==> config.mk <==
export PLATFORM = ihp-sg13g2
export DESIGN_NAME = seg7_scan_decode
export DESIGN_NICKNAME = d
export VERILOG_FILES = /design/src/rtl/seg7_pkg.sv /design/src/rtl/seg7_pattern_dec.sv /design/src/rtl/seg7_scan_decode.sv
export SDC_FILE = /design/constraint.sdc
export NUM_CORES = 1
export LEC_CHECK = 0
export BUFFER_PORTS_ARGS = -buffer_cell sg13g2_buf_2
export CAP_MARGIN = 20
export CORE_MARGIN = 20
export CORE_UTILIZATION = 45
export DETAILED_ROUTE_END_ITERATION = 8
export PLACE_DENSITY = 0.66
export SKIP_LAST_GASP = 1
export SLEW_MARGIN = 20
export SYNTH_ARGS = -nofsm -noshare
export SYNTH_HDL_FRONTEND = slang
export SYNTH_HIERARCHICAL = 1
export SYNTH_SLANG_ARGS = --single-unit
==> constraint.sdc <==
create_clock -name i_clk -period 1.6 [get_ports i_clk]
set_input_delay 0.08 -clock i_clk [delete_from_list [all_inputs] [get_ports i_clk]]
set_output_delay 0.08 -clock i_clk [all_outputs]
set_load 0.005 [all_outputs]
==> src/rtl/seg7_pkg.sv <==
// Shared definitions for the two-digit 7-segment scan bus (display driver and
// loopback decoder): segment patterns, digit selects, capture FSM states.
package seg7_pkg;

  // Segment patterns, bit6=a ... bit0=g (dp excluded)
  localparam logic [6:0] SEG_0 = 7'b1111110;
  localparam logic [6:0] SEG_1 = 7'b0110000;
  localparam logic [6:0] SEG_2 = 7'b1101101;
  localparam logic [6:0] SEG_3 = 7'b1111001;
  localparam logic [6:0] SEG_4 = 7'b0110011;
  localparam logic [6:0] SEG_5 = 7'b1011011;
  localparam logic [6:0] SEG_6 = 7'b1011111;
  localparam logic [6:0] SEG_7 = 7'b1110000;
  localparam logic [6:0] SEG_8 = 7'b1111111;
  localparam logic [6:0] SEG_9 = 7'b1111011;

  // Active-low digit selects
  localparam logic [3:0] DIG_ONES = 4'b1110;
  localparam logic [3:0] DIG_TENS = 4'b1101;

  // Decoded code for an unrecognised segment pattern
  localparam logic [3:0] CODE_INV = 4'hF;

  typedef enum logic [1:0] {
    ST_IDLE,
    ST_SETTLE,
    ST_HELD
  } cap_state_t;

  typedef enum logic [1:0] {
    SEL_NONE,
    SEL_ONES,
    SEL_TENS
  } sel_t;

  // Blanking, multiple-low and unused selects all count as NONE
  function automatic sel_t classify_sel(input logic [3:0] dig);
    sel_t s;
    case (dig)
      DIG_ONES: s = SEL_ONES;
      DIG_TENS: s = SEL_TENS;
      default:  s = SEL_NONE;
    endcase
    return s;
  endfunction

  // tens*10 + ones using shifts only; tens, ones are 0..9 so the result fits 7 bits
  function automatic logic [6:0] bcd2_to_bin(input logic [3:0] tens, input logic [3:0] ones);
    logic [6:0] t;
    t = {3'b000, tens};
    return (t << 3) + (t << 1) + {3'b000, ones};
  endfunction

endpackage

==> src/rtl/seg7_pattern_dec.sv <==
// Combinational 7-segment pattern to BCD code; unknown patterns map to CODE_INV.
module seg7_pattern_dec
  import seg7_pkg::*;
(
  input  logic [6:0] i_pat,
  output logic [3:0] o_code
);

  // Exact-match lookup against the ten legal digit patterns
  always_comb begin
    case (i_pat)
      SEG_0:   o_code = 4'd0;
      SEG_1:   o_code = 4'd1;
      SEG_2:   o_code = 4'd2;
      SEG_3:   o_code = 4'd3;
      SEG_4:   o_code = 4'd4;
      SEG_5:   o_code = 4'd5;
      SEG_6:   o_code = 4'd6;
      SEG_7:   o_code = 4'd7;
      SEG_8:   o_code = 4'd8;
      SEG_9:   o_code = 4'd9;
      default: o_code = CODE_INV;
    endcase
  end

endmodule

==> src/rtl/seg7_scan_decode.sv <==
// Loopback monitor for the two-digit multiplexed 7-segment scan bus.
// Synchronizes the scan lines, waits for each digit to settle, decodes it and
// reassembles a 0..99 value once per complete ones+tens frame.
//
// state     | meaning
// ----------+------------------------------------------------------------
// ST_IDLE   | no valid digit select on the bus, nothing being tracked
// ST_SETTLE | counting consecutive identical {sel, seg} samples
// ST_HELD   | digit captured, waiting for the bus to change
module seg7_scan_decode
  import seg7_pkg::*;
#(
  parameter int SETTLE  = 16,
  parameter int TIMEOUT = 270_000,
  parameter int TBITS   = 19
) (
  input  logic       i_clk,
  input  logic       w_rst,
  input  logic [7:0] i_seg,
  input  logic [3:0] i_dig,
  output logic [6:0] o_value,
  output logic       o_valid,
  output logic       o_err,
  output logic       o_chg,
  output logic       o_stale
);

  localparam int               CBITS       = $clog2(SETTLE + 1);
  localparam logic [CBITS-1:0] SETTLE_LAST = CBITS'(SETTLE - 1);
  localparam logic [TBITS-1:0] TO_MAX      = TBITS'(TIMEOUT);
  localparam logic [TBITS-1:0] TO_PRE      = TBITS'(TIMEOUT - 1);

  logic [7:0]       r_seg_s1, r_seg_s2;
  logic [3:0]       r_dig_s1, r_dig_s2;

  cap_state_t       r_state;
  logic [3:0]       r_ref_dig;
  logic [7:0]       r_ref_seg;
  logic [CBITS-1:0] r_cnt;
  logic [3:0]       r_code_ones, r_code_tens;
  logic             r_have_ones, r_have_tens;

  logic [6:0]       r_value;
  logic             r_valid, r_err, r_chg;

  logic [TBITS-1:0] r_to_cnt;
  logic             r_stale;

  sel_t             w_sel;
  logic             w_same;
  logic             w_capture;
  logic [3:0]       w_code;
  logic [6:0]       w_sum;

  // Two-flop synchronizer; resets to the blanked bus so no select is seen
  always_ff @(posedge i_clk or posedge w_rst) begin
    if (w_rst) begin
      r_seg_s1 <= 8'hFF;
      r_seg_s2 <= 8'hFF;
      r_dig_s1 <= 4'hF;
      r_dig_s2 <= 4'hF;
    end else begin
      r_seg_s1 <= i_seg;
      r_seg_s2 <= r_seg_s1;
      r_dig_s1 <= i_dig;
      r_dig_s2 <= r_dig_s1;
    end
  end

  assign w_sel     = classify_sel(r_dig_s2);
  assign w_same    = (r_dig_s2 == r_ref_dig) && (r_seg_s2 == r_ref_seg);
  assign w_capture = (r_state == ST_SETTLE) && w_same && (r_cnt == SETTLE_LAST);
  assign w_sum     = bcd2_to_bin(r_code_tens, r_code_ones);

  seg7_pattern_dec u_dec (
    .i_pat  (r_seg_s2[7:1]),
    .o_code (w_code)
  );

  // Capture FSM: settle each digit, latch its code and have-flag, clear flags once a frame is consumed
  always_ff @(posedge i_clk or posedge w_rst) begin
    if (w_rst) begin
      r_state     <= ST_IDLE;
      r_ref_dig   <= 4'hF;
      r_ref_seg   <= 8'hFF;
      r_cnt       <= '0;
      r_code_ones <= CODE_INV;
      r_code_tens <= CODE_INV;
      r_have_ones <= 1'b0;
      r_have_tens <= 1'b0;
    end else begin
      if (r_have_ones && r_have_tens) begin
        r_have_ones <= 1'b0;
        r_have_tens <= 1'b0;
      end
      // IDLE and any bus change share one path so a new select starts settling immediately
      if (r_state == ST_IDLE || !w_same) begin
        if (w_sel != SEL_NONE) begin
          r_state   <= ST_SETTLE;
          r_ref_dig <= r_dig_s2;
          r_ref_seg <= r_seg_s2;
          r_cnt     <= CBITS'(1);
        end else begin
          r_state <= ST_IDLE;
        end
      end else if (r_state == ST_SETTLE) begin
        if (r_cnt == SETTLE_LAST) begin
          r_state <= ST_HELD;
          if (w_sel == SEL_TENS) begin
            r_code_tens <= w_code;
            r_have_tens <= 1'b1;
          end else begin
            r_code_ones <= w_code;
            r_have_ones <= 1'b1;
          end
        end else begin
          r_cnt <= r_cnt + CBITS'(1);
        end
      end
    end
  end

  // Frame assembly: one-cycle valid/err/chg pulses the cycle after both digits are held
  always_ff @(posedge i_clk or posedge w_rst) begin
    if (w_rst) begin
      r_value <= '0;
      r_valid <= 1'b0;
      r_err   <= 1'b0;
      r_chg   <= 1'b0;
    end else begin
      r_valid <= 1'b0;
      r_err   <= 1'b0;
      r_chg   <= 1'b0;
      if (r_have_ones && r_have_tens) begin
        r_valid <= 1'b1;
        if (r_code_ones != CODE_INV && r_code_tens != CODE_INV) begin
          r_value <= w_sum;
          r_chg   <= (w_sum != r_value);
        end else begin
          r_err <= 1'b1;
        end
      end
    end
  end

  // Stale timer: saturating count of cycles since the last capture; a capture always wins
  always_ff @(posedge i_clk or posedge w_rst) begin
    if (w_rst) begin
      r_to_cnt <= '0;
      r_stale  <= 1'b0;
    end else if (w_capture) begin
      r_to_cnt <= '0;
      r_stale  <= 1'b0;
    end else if (r_to_cnt != TO_MAX) begin
      r_to_cnt <= r_to_cnt + TBITS'(1);
      r_stale  <= (r_to_cnt == TO_PRE);
    end
  end

  assign o_value = r_value;
  assign o_valid = r_valid;
  assign o_err   = r_err;
  assign o_chg   = r_chg;
  assign o_stale = r_stale;

endmodule

==> results of run 1 <==
[power by group]
part | internal (W) | switching (W) | total [W]
Combinational | 0.0000960 | 0.0000802 | 0.000176
Clock | 0.000778 | 0.000556 | 0.00133
Sequential | 0.00286 | 0.0000317 | 0.00289
[stage by stage]
stage | power [W] | utilization, % | worst slack (ns) | instance area [sq um]
final | 0.004400 | 52.63 | 0.1900 | 8383
after global routing | 0.004545 | 52.63 | 0.02449 | 8383
after detailed placement | 0.003075 | 48.35 | 0.1472 | 7700
after floorplan | 0.003030 | - | 0.2612 | 7359
after CTS | 0.004433 | 52.48 | 0.1345 | 8359
after global placement | 0.003072 | 48.35 | 0.2040 | 7700
[cells in the mapped netlist]
master and instances:
a21o_1 5, a21oi_1 14, a221oi_1 7, a22oi_1 5, and2_1 9, and2_2 1, and4_1 4, buf_1 10
buf_2 5, buf_4 1, dfrbpq_1 83, inv_1 41, mux2_1 21, nand2_1 19, nand2b_1 7, nand2b_2 3
nand3_1 15, nand3b_1 5, nand4_1 12, nor2_1 39, nor2_2 2, nor2b_1 8, nor3_1 9, nor3_2 1
nor4_1 7, nor4_2 2, o21ai_1 21, or2_1 4, or3_1 4, or4_1 1, xnor2_1 23, xor2_1 18
[final timing paths]
kind | to | depth (start not counted)
max in group asynchronous | o_value[4] | 5
max reg2reg | r_to_cnt[12] | 7
min in group asynchronous | r_dig_s1[0] | 3
min reg2reg | r_seg_s2[0] | 0
min | r_seg_s2[0] | 0
max | r_to_cnt[12] | 7
[cell type report]
cell class | count | area [sq um]
Clock buffer | 17 | 391.9
Clock inverter | 13 | 70.76
Fill cell | 887 | 7544
Inverter | 41 | 225.0
Multi-Input combinational cell | 266 | 2936
Sequential cell | 83 | 4066
Timing Repair Buffer | 73 | 693.1
[state kept, by name, summed over array words and instances, names as in the netlist]
name / cells
r_have_ones: 1
r_code_tens: 4
o_chg: 1
o_stale: 1
r_ref_seg: 8
o_valid: 1
r_have_tens: 1
r_dig_s1: 4
r_code_ones: 4
o_err: 1
r_to_cnt: 19
o_value: 7
r_dig_s2: 4
r_state: 2
r_seg_s1: 8
r_seg_s2: 8
r_cnt: 5
r_ref_dig: 4
[per-layer routing]
| metal | vias to the layer above | share of wire [%] |
|---|---|---|
| Metal4 | 2 | 0.88 |
| Metal2 | 1261 | 55 |
| Metal1 | 1605 | - |
| Metal5 | - | 0.0099 |
| Metal3 | 24 | 44 |
[cell families after synthesis]
family	after synthesis	share of synthesized area, %
mux	21	5.179
xor+xnor	41	8.089
buf+inv	57	4.834
compound gates	52	7.297
simple gates	152	19.33
flops	83	55.27
[repair_timing]
| action | in CTS | in global routing |
|---|---|---|
| resized for setup | 0 | 0 |
| setup endpoints to repair | 0 | 1 |
| hold buffers | 12 | 1 |
| setup buffers | 0 | 1 |
| hold endpoints to repair | 12 | 1 |
[worst max-delay path, cell delays in order, from the launching register on]
cell and delay [ns]:
dfrbpq_1 0.22, and4_1 0.25, nand4_1 0.21, buf_1 0.12
nor2_2 0.13, nand4_1 0.16, xor2_1 0.12, nor2_1 0.06
==> summary.md, run 1 <==
| Metric | Value |
|---|---|
| Fraction of layout cells with a size suffix above 1 | `10.55%` |
| Mapped cell area | `0.007357 sq mm` |
| Final hold viol count | `0` |
| Crit path arrival time | `1.62 ns` |
| TritonCTS clock tree | `done` |
| Yosys reg bits | `83` |
| CTS buffer count | `17` |
| Yosys cell types | `32` |
| Vias in the first global route | `3018` |
| First-pass GRT wire length | `17090 microns` |
| Mean post-synth cell area | `18.12 sq um` |
| Metal2 WL | `5520 microns` |
| Root Buffer | `buf_4` |
| CP Capture Type | `flop` |
| Synth area leader | `dfrbpq_1` |
| Worst min path class | `flop to flop` |
| Metal4 usage | `0%` |
| GR Util All Layers | `5.163%` |
| Commonest non-fill, non-tap cell in the layout | `dfrbpq_1` |
| Initial DRC count | `93` |
| DIE AREA | `0.02818 sq mm` |
| Vias | `2892` |
| Most frequent cells in the layout | `dfrbpq_1, inv_1, nor2_1` |
| Drt via density | `5.866` |
| Total Nets Final | `496` |
| Peak supply drop | `0.006968 V` |
| Flop-to-flop setup slack | `0.19 ns` |
| Grt Metal2 use | `12.95%` |
| Worst skew pair latency | `0.34 ns` |
| Max Transition Viols Final | `0` |
| CP Max Fanout | `6` |
| Routed wire per std cell | `20.42 microns` |
| Required time of the critical path | `1.81 ns` |
| Grt ovf | `0` |
| Max-Cap Viols | `0` |
| Setup TNS | `0 ns` |
| Critical Path Start Type | `flop` |
| Initial Util | `46.20%` |
| Synth area leaders | `dfrbpq_1, mux2_1, xnor2_1, nor2_1, xor2_1` |
| Final ANT Viol Nets | `0` |
| Highest Clock Rate | `0.7092 GHz` |
| Leakage | `516.1 nW` |
| Clock buffer depth | `2` |
| Yosys top cell area share | `55.27%` |
| WL final | `10070 microns` |
| Clock slew at reported path FFs | `0.04 ns` |
| DRC violations left | `0` |
| Pin count of the biggest net entering global routing | `17` |
| Final cell count without fillers | `493` |
| Antenna fix cells | `0` |
| Share of the clock period used by the worst path | `88.12%` |
| Worst Tran Pin Value | `0.3908 ns` |
| Chip width | `167.9 microns` |
| I/O pin total | `25` |
| Placed insts | `449` |
| Syn_nets | `420` |
| Final setup violation count | `0` |
| DP HPWL | `7395 microns` |
| Worst hold margin | `0.1936 ns` |
| Mapped Cells | `406` |
| Critical path class | `flop to flop` |
| First-pass DRT Iterations | `4` |
| H-tree Lvls | `4` |
| R2r startpoint | `r_to_cnt[1]` |
| Final min period | `1.410 ns` |
| Critical Path Start | `r_to_cnt[1]` |
| Core area | `0.01593 sq mm` |
| Outcome | `finished with violations` |
| Die Ht | `167.9 microns` |
| GRT busiest layer | `Metal2` |
| Clk_skew | `0.004144 ns` |
| WL Metal4 | `89 microns` |
| Metal3 WL | `4456 microns` |
| Layout area overhead | `13.93%` |
| TAP cells | `0` |
| Worst min-delay path startpoint | `r_seg_s1[0]` |
| Max-fanout violation count | `1` |
| Routability Congestion | `0.4790` |
| Clock sinks | `83` |
| Initial antenna violation count | `0` |
| RSZ-0062 raised after global routing | `false` |
| Buffers on Ports | `24` |
| PD cells | `524.8 mW/mm^2` |
| Yosys warnings | `4` |
| Post-synthesis sequential area ratio | `55.27%` |
| Placement row count | `33` |
| Metal3 usage | `8.252%` |
| Failing checks | `fanout limit` |
| Slew headroom | `84.41%` |
Power figures use the tool's default switching activity.
==> inputs of run 2 (changes only) <==
--- a/config.mk
+++ b/config.mk
@@ -11,6 +11,7 @@
 export CORE_UTILIZATION = 45
 export DETAILED_ROUTE_END_ITERATION = 8
 export PLACE_DENSITY = 0.66
+export RECOVER_POWER = 25
 export SKIP_LAST_GASP = 1
 export SLEW_MARGIN = 20
 export SYNTH_ARGS = -nofsm -noshare
==> constraint.sdc (replaced) <==
create_clock -name i_clk -period 1.6 [get_ports i_clk]
set_input_delay 0.16 -clock i_clk [delete_from_list [all_inputs] [get_ports i_clk]]
set_output_delay 0.16 -clock i_clk [all_outputs]
set_load 0.005 [all_outputs]
==> run 2 against run 1 <==
  * The flow still finishes with violations (fanout limit)
  * Clock-buffer cell count unchanged
  * Critical path depth down 1
  * Die area unchanged
  * Final area down 0.22%
  * Register-to-register slack worse by 0.04 ns
==> summary.md, run 2 (synthesized netlist as in run 1, its figures left out) <==
| Metric | Value |
|---|---|
| CP Max Fanout | `6` |
| Failing checks | `fanout limit` |
| Metal3 WL | `4495 microns` |
| Slew headroom | `84.98%` |
| Routed wire per std cell | `20.27 microns` |
| Metal2 WL | `5283 microns` |
| CP max stage delay | `0.26 ns` |
| Final min period | `1.455 ns` |
| Max Transition Viols Final | `0` |
| Leakage | `518.1 nW` |
| WL final | `9974 microns` |
| Slowest CP cell | `nand4_1` |
| PD cells | `523.6 mW/mm^2` |
| CTS resizes | `0` |
| Setup TNS | `0 ns` |
| Placement row count | `33` |
| Worst min path class | `flop to flop` |
| CTS buffer count | `17` |
| Largest delay share family, worst path | `simple AND/OR/NAND/NOR gates` |
| Fraction of layout cells with a size suffix above 1 | `10.37%` |
| Clock buffer depth | `2` |
| Critical path class | `flop to flop` |
| Core area | `0.01593 sq mm` |
| First-pass DRT Iterations | `4` |
| Die Ht | `167.9 microns` |
| Cell chain of the critical path | `and4_1 -> nand4_1 -> nor4_2 -> nand4_1 -> xor2_1 -> nor2_2` |
| CP Capture Type | `flop` |
| Highest Clock Rate | `0.6874 GHz` |
| Initial Util | `46.20%` |
| Max-Cap Viols | `0` |
| Initial DRC count | `112` |
| Peak supply drop | `0.01416 V` |
| Required time of the critical path | `1.81 ns` |
| Worst skew pair latency | `0.33 ns` |
| Routability Congestion | `0.4787` |
| Vias in the first global route | `2998` |
| TAP cells | `0` |
| Total Nets Final | `495` |
| Most frequent cells in the layout | `dfrbpq_1, inv_1, nor2_1` |
| Initial antenna violation count | `0` |
| Worst Tran Pin Value | `0.3767 ns` |
| Clock sinks | `83` |
| Crit path arrival time | `1.66 ns` |
| Cell Area, Placed | `0.007708 sq mm` |
| Clock slew at reported path FFs | `0.04 ns` |
| Final hold viol count | `0` |
| DP HPWL | `7420 microns` |
| RSZ-0062 raised after global routing | `false` |
| Final setup violation count | `0` |
| Max-fanout violation count | `1` |
| Share of the clock period used by the worst path | `90.92%` |
| I/O pin total | `25` |
| First-pass GRT wire length | `16900 microns` |
| H-tree Lvls | `4` |
| Most frequent CP cell | `nand4_1` |
| Vias | `2960` |
| Setup Buffers After CTS | `0` |
| Clk_skew | `0.005551 ns` |
| TritonCTS clock tree | `done` |
| Buffers on Ports | `24` |
| DIE AREA | `0.02818 sq mm` |
| Worst Path Buf+Inv | `0` |
| WL Metal4 | `178 microns` |
| Antenna fix cells | `0` |
| GR Util All Layers | `5.022%` |
| Layout area overhead | `13.69%` |
| Final ANT Viol Nets | `0` |
| DRC violations left | `0` |
| Fin area | `0.008364 sq mm` |
| Biggest register | `r_to_cnt` |
| Grt ovf | `0` |
| Pin count of the biggest net entering global routing | `17` |
| Root Buffer | `buf_4` |
| Commonest non-fill, non-tap cell in the layout | `dfrbpq_1` |
| Drt via density | `6.016` |
| Critical Path Start Type | `flop` |
| Chip width | `167.9 microns` |
| Max reg flops | `19` |
| Outcome | `finished with violations` |
-- run 2: cell count changes in the layout (fill, tap and decap cells not counted) --
cell,delta
inv_1,+1
inv_2,-1
dlygate4sd3_1,-1
-- run 2: power by group --
group / switching (W) / total, W / internal, W
logic: 0.0000821 / 0.000178 / 0.0000954
clock network: 0.000536 / 0.00131 / 0.000777
registers: 0.0000315 / 0.00289 / 0.00286
-- run 2: path summary, 6_finish.rpt --
kind                        startpoint      endpoint  slack [ns]  cells past startpoint
min in group asynchronous        w_rst   r_dig_s1[1]        0.27                      3
max in group asynchronous        w_rst  r_to_cnt[18]        1.03                      4
setup reg to reg           r_to_cnt[0]  r_to_cnt[18]        0.15                      6
hold reg to reg            r_seg_s1[2]   r_seg_s2[2]        0.19                      0
hold / removal             r_seg_s1[2]   r_seg_s2[2]        0.19                      0
setup / recovery           r_to_cnt[0]  r_to_cnt[18]        0.15                      6
-- run 2: per-stage QoR --
stage	instances	setup slack (ns)	utilization, %	hold slack (ns)	power, W
floorplan	406	0.2612	-	0.1836	0.003030
global placement	450	0.2058	48.39	0.1839	0.003074
detailed placement	450	0.1375	48.39	0.1842	0.003077
CTS	492	0.1380	52.53	0.1934	0.004420
global route	492	0.03591	52.52	0.1957	0.004515
finish	492	0.1452	52.52	0.1904	0.004380
-- run 2: timing repair --
item,CTS,global route
setup endpoints to repair,0,0
hold endpoints to repair,12,0
hold buffers,12,0
-- run 2: final cells by class --
type,count,area [sq um]
clock buffers,17,391.9
flip-flops and latches,83,4066
multi-input cells,266,2936
fillers,885,7562
inverters,41,223.2
repair buffers,72,676.8
clock inverters,13,70.76
-- run 2: routing by layer --
metal,global-route usage (%),share of wire (%),up-vias
Metal5,0,0.17,-
Metal1,-,-,1595
Metal4,0,1.8,3
Metal3,8.191,45,49
Metal2,12.38,53,1313
==> inputs of run 3 (changes only) <==
--- a/config.mk
+++ b/config.mk
@@ -5,12 +5,11 @@
 export SDC_FILE = /design/constraint.sdc
 export NUM_CORES = 1
 export LEC_CHECK = 0
-export BUFFER_PORTS_ARGS = -buffer_cell sg13g2_buf_2
+export BUFFER_PORTS_ARGS = -buffer_cell sg13g2_buf_4
 export CAP_MARGIN = 20
 export CORE_MARGIN = 20
 export CORE_UTILIZATION = 45
 export DETAILED_ROUTE_END_ITERATION = 8
-export PLACE_DENSITY = 0.66
 export RECOVER_POWER = 25
 export SKIP_LAST_GASP = 1
 export SLEW_MARGIN = 20
==> constraint.sdc (replaced) <==
create_clock -name i_clk -period 1.7 [get_ports i_clk]
set_input_delay 0.17 -clock i_clk [delete_from_list [all_inputs] [get_ports i_clk]]
set_output_delay 0.17 -clock i_clk [all_outputs]
set_load 0.005 [all_outputs]
==> run 3 against run 2 <==
  * The flow still finishes with violations (fanout limit)
  * First-iteration DRC count increased by 31%
  * Via count decreased by 0.34%
  * Register-to-register slack improved by 0.07 ns
  * Non-clock buffer count decreased by 2
  * Sequential share of layout area decreased by 0.68 points
  * Worst setup slack improved by 0.066 ns
  * Critical endpoint unchanged
  * Largest cell class unchanged
==> summary.md, run 3 (synthesized netlist as in run 1, its figures left out) <==
| Metric | Value |
|---|---|
| Outcome | `finished with violations` |
| Failing checks | `fanout limit` |
| CP Max Fanout | `6` |
| Fraction of layout cells with a size suffix above 1 | `7.959%` |
| Grt ovf | `0` |
| Metal2 WL | `5987 microns` |
| Max-Cap Viols | `0` |
| Highest Clock Rate | `0.6716 GHz` |
| Worst min path class | `flop to flop` |
| Final min period | `1.489 ns` |
| R2R cell count | `6` |
| WHS Endpoint | `r_seg_s2[4]` |
| Share of the clock period used by the worst path | `87.59%` |
| Placed insts | `448` |
| Worst Path Buf+Inv | `0` |
| Worst Tran Pin Value | `0.4240 ns` |
| WL Metal4 | `236 microns` |
| Fin area | `0.008482 sq mm` |
| Peak supply drop | `0.005813 V` |
| Biggest register | `r_to_cnt` |
| Critical Path Start Type | `flop` |
| Most frequent cells in the layout | `dfrbpq_1, inv_1, nor2_1` |
| Clk_skew | `0.003098 ns` |
| CP max stage delay | `0.27 ns` |
| DRC violations left | `0` |
| Crit path arrival time | `1.70 ns` |
| Worst min-delay path startpoint | `r_seg_s1[4]` |
| CTS buffer count | `17` |
| Slew headroom | `83.09%` |
| Final cell count without fillers | `490` |
| Initial antenna violation count | `0` |
| Metal3 WL | `4375 microns` |
| Pin count of the biggest net entering global routing | `17` |
| DIE AREA | `0.02818 sq mm` |
| Setup Buffers After CTS | `0` |
| Clock sinks | `83` |
| Initial Util | `46.20%` |
| Reg2reg end | `r_to_cnt[18]` |
| Die Ht | `167.9 microns` |
| Root Buffer | `buf_4` |
| CP Capture Type | `flop` |
| Required time of the critical path | `1.91 ns` |
| Flop-to-flop setup slack | `0.21 ns` |
| Worst hold path stage count | `0` |
| Antenna fix cells | `0` |
| H-tree Lvls | `4` |
| Leakage | `517.2 nW` |
| Max Transition Viols Final | `0` |
| First-pass GRT wire length | `17660 microns` |
| Vias | `2950` |
| Largest delay share family, worst path | `simple AND/OR/NAND/NOR gates` |
| PD cells | `489.1 mW/mm^2` |
| Most frequent CP cell | `nand4_1` |
| First-pass DRT Iterations | `4` |
| Routability Congestion | `0.4785` |
| Cell chain of the critical path | `and4_1 -> nand4_1 -> nor4_2 -> nand4_1 -> xor2_1 -> nor2_2` |
| Drt via density | `6.020` |
| Setup WS post-layout | `0.2110 ns` |
| Routed wire per std cell | `21.63 microns` |
| Final hold viol count | `0` |
| RSZ-0062 raised after global routing | `false` |
| Worst hold margin | `0.1920 ns` |
| Final setup violation count | `0` |
| Layout area overhead | `15.29%` |
| CTS resizes | `0` |
| TritonCTS clock tree | `done` |
| Commonest non-fill, non-tap cell in the layout | `dfrbpq_1` |
| Chip width | `167.9 microns` |
| Post-place setup slack | `0.2325 ns` |
| Core area | `0.01593 sq mm` |
| Slowest CP cell | `nand4_1` |
| Filler cell count | `853` |
| Vias in the first global route | `2954` |
| Setup TNS | `0 ns` |
| TAP cells | `0` |
| GR Util All Layers | `5.359%` |
| Initial DRC count | `147` |
| Clock slew at reported path FFs | `0.04 ns` |
| Worst skew pair latency | `0.33 ns` |
| DP HPWL | `7797 microns` |
| Total Nets Final | `493` |
| Clock buffer depth | `2` |
| WL final | `10600 microns` |
| Final ANT Viol Nets | `0` |
| Placement row count | `33` |
| Buffers on Ports | `24` |
| R2r startpoint | `r_to_cnt[1]` |
| Critical path class | `flop to flop` |
| Cell Area, Placed | `0.007826 sq mm` |
| I/O pin total | `25` |
| Max-fanout violation count | `1` |
| Max reg flops | `19` |
==> run 3: cell count changes in the layout (fill, tap and decap cells not counted), sizes merged <==
cell,change
buf,-15
dlygate4sd2,+13
==> run 3: worst max path at each step <==
stage | from | endpoint | slack, ns | depth (start not counted)
after floorplan | r_to_cnt[1] | r_to_cnt[18] | 0.36 | 7
after global placement | r_to_cnt[0] | r_to_cnt[18] | 0.28 | 6
after detailed placement | r_to_cnt[0] | r_to_cnt[18] | 0.23 | 6
after CTS | r_to_cnt[0] | r_to_cnt[18] | 0.22 | 6
after global routing | r_to_cnt[1] | r_to_cnt[17] | 0.08 | 6
final | r_to_cnt[1] | r_to_cnt[18] | 0.21 | 6
==> run 3: metal layers <==
metal / global-route usage, % / share of wire, %
Metal4: 0 / 2.2
Metal3: 7.711 / 41
Metal2: 14.57 / 56
Metal5: 0 / 0
==> run 3: worst register-to-register path, stage delays in order, from the launching register on <==
cell      delay [ns]
dfrbpq_1        0.24
and4_1          0.26
nand4_1         0.27
nor4_2          0.25
nand4_1         0.17
xor2_1          0.13
nor2_2          0.05
==> run 3: timing repair <==
action                                 in CTS  in global routing
setup endpoints to repair                   0                  0
hold buffers                               12                  0
endpoints found under the hold margin      12                  0
==> run 3: cell type report <==
type                    instances  area [sq um]  area share, %
clock buffers                  17         391.9          4.620
clock inverters                13         70.76         0.8342
inverters                      41         223.2          2.631
multi-input cells             266          2936          34.61
flip-flops and latches         83          4066          47.94
repair buffers                 70         794.7          9.369
==> run 3: metrics by stage <==
| stage | utilization, % | total power (W) |
|---|---|---|
| finish | 53.26 | 0.004148 |
| global placement | 49.13 | 0.002899 |
| detailed placement | 49.13 | 0.002906 |
| CTS | 53.27 | 0.004190 |
| floorplan | - | 0.002851 |
| global route | 53.26 | 0.004281 |
==> run 3: power breakdown <==
group	internal, W	switching, W
sequential	0.00269	0.0000289
clock	0.000732	0.000524
combinational	0.0000933	0.0000810
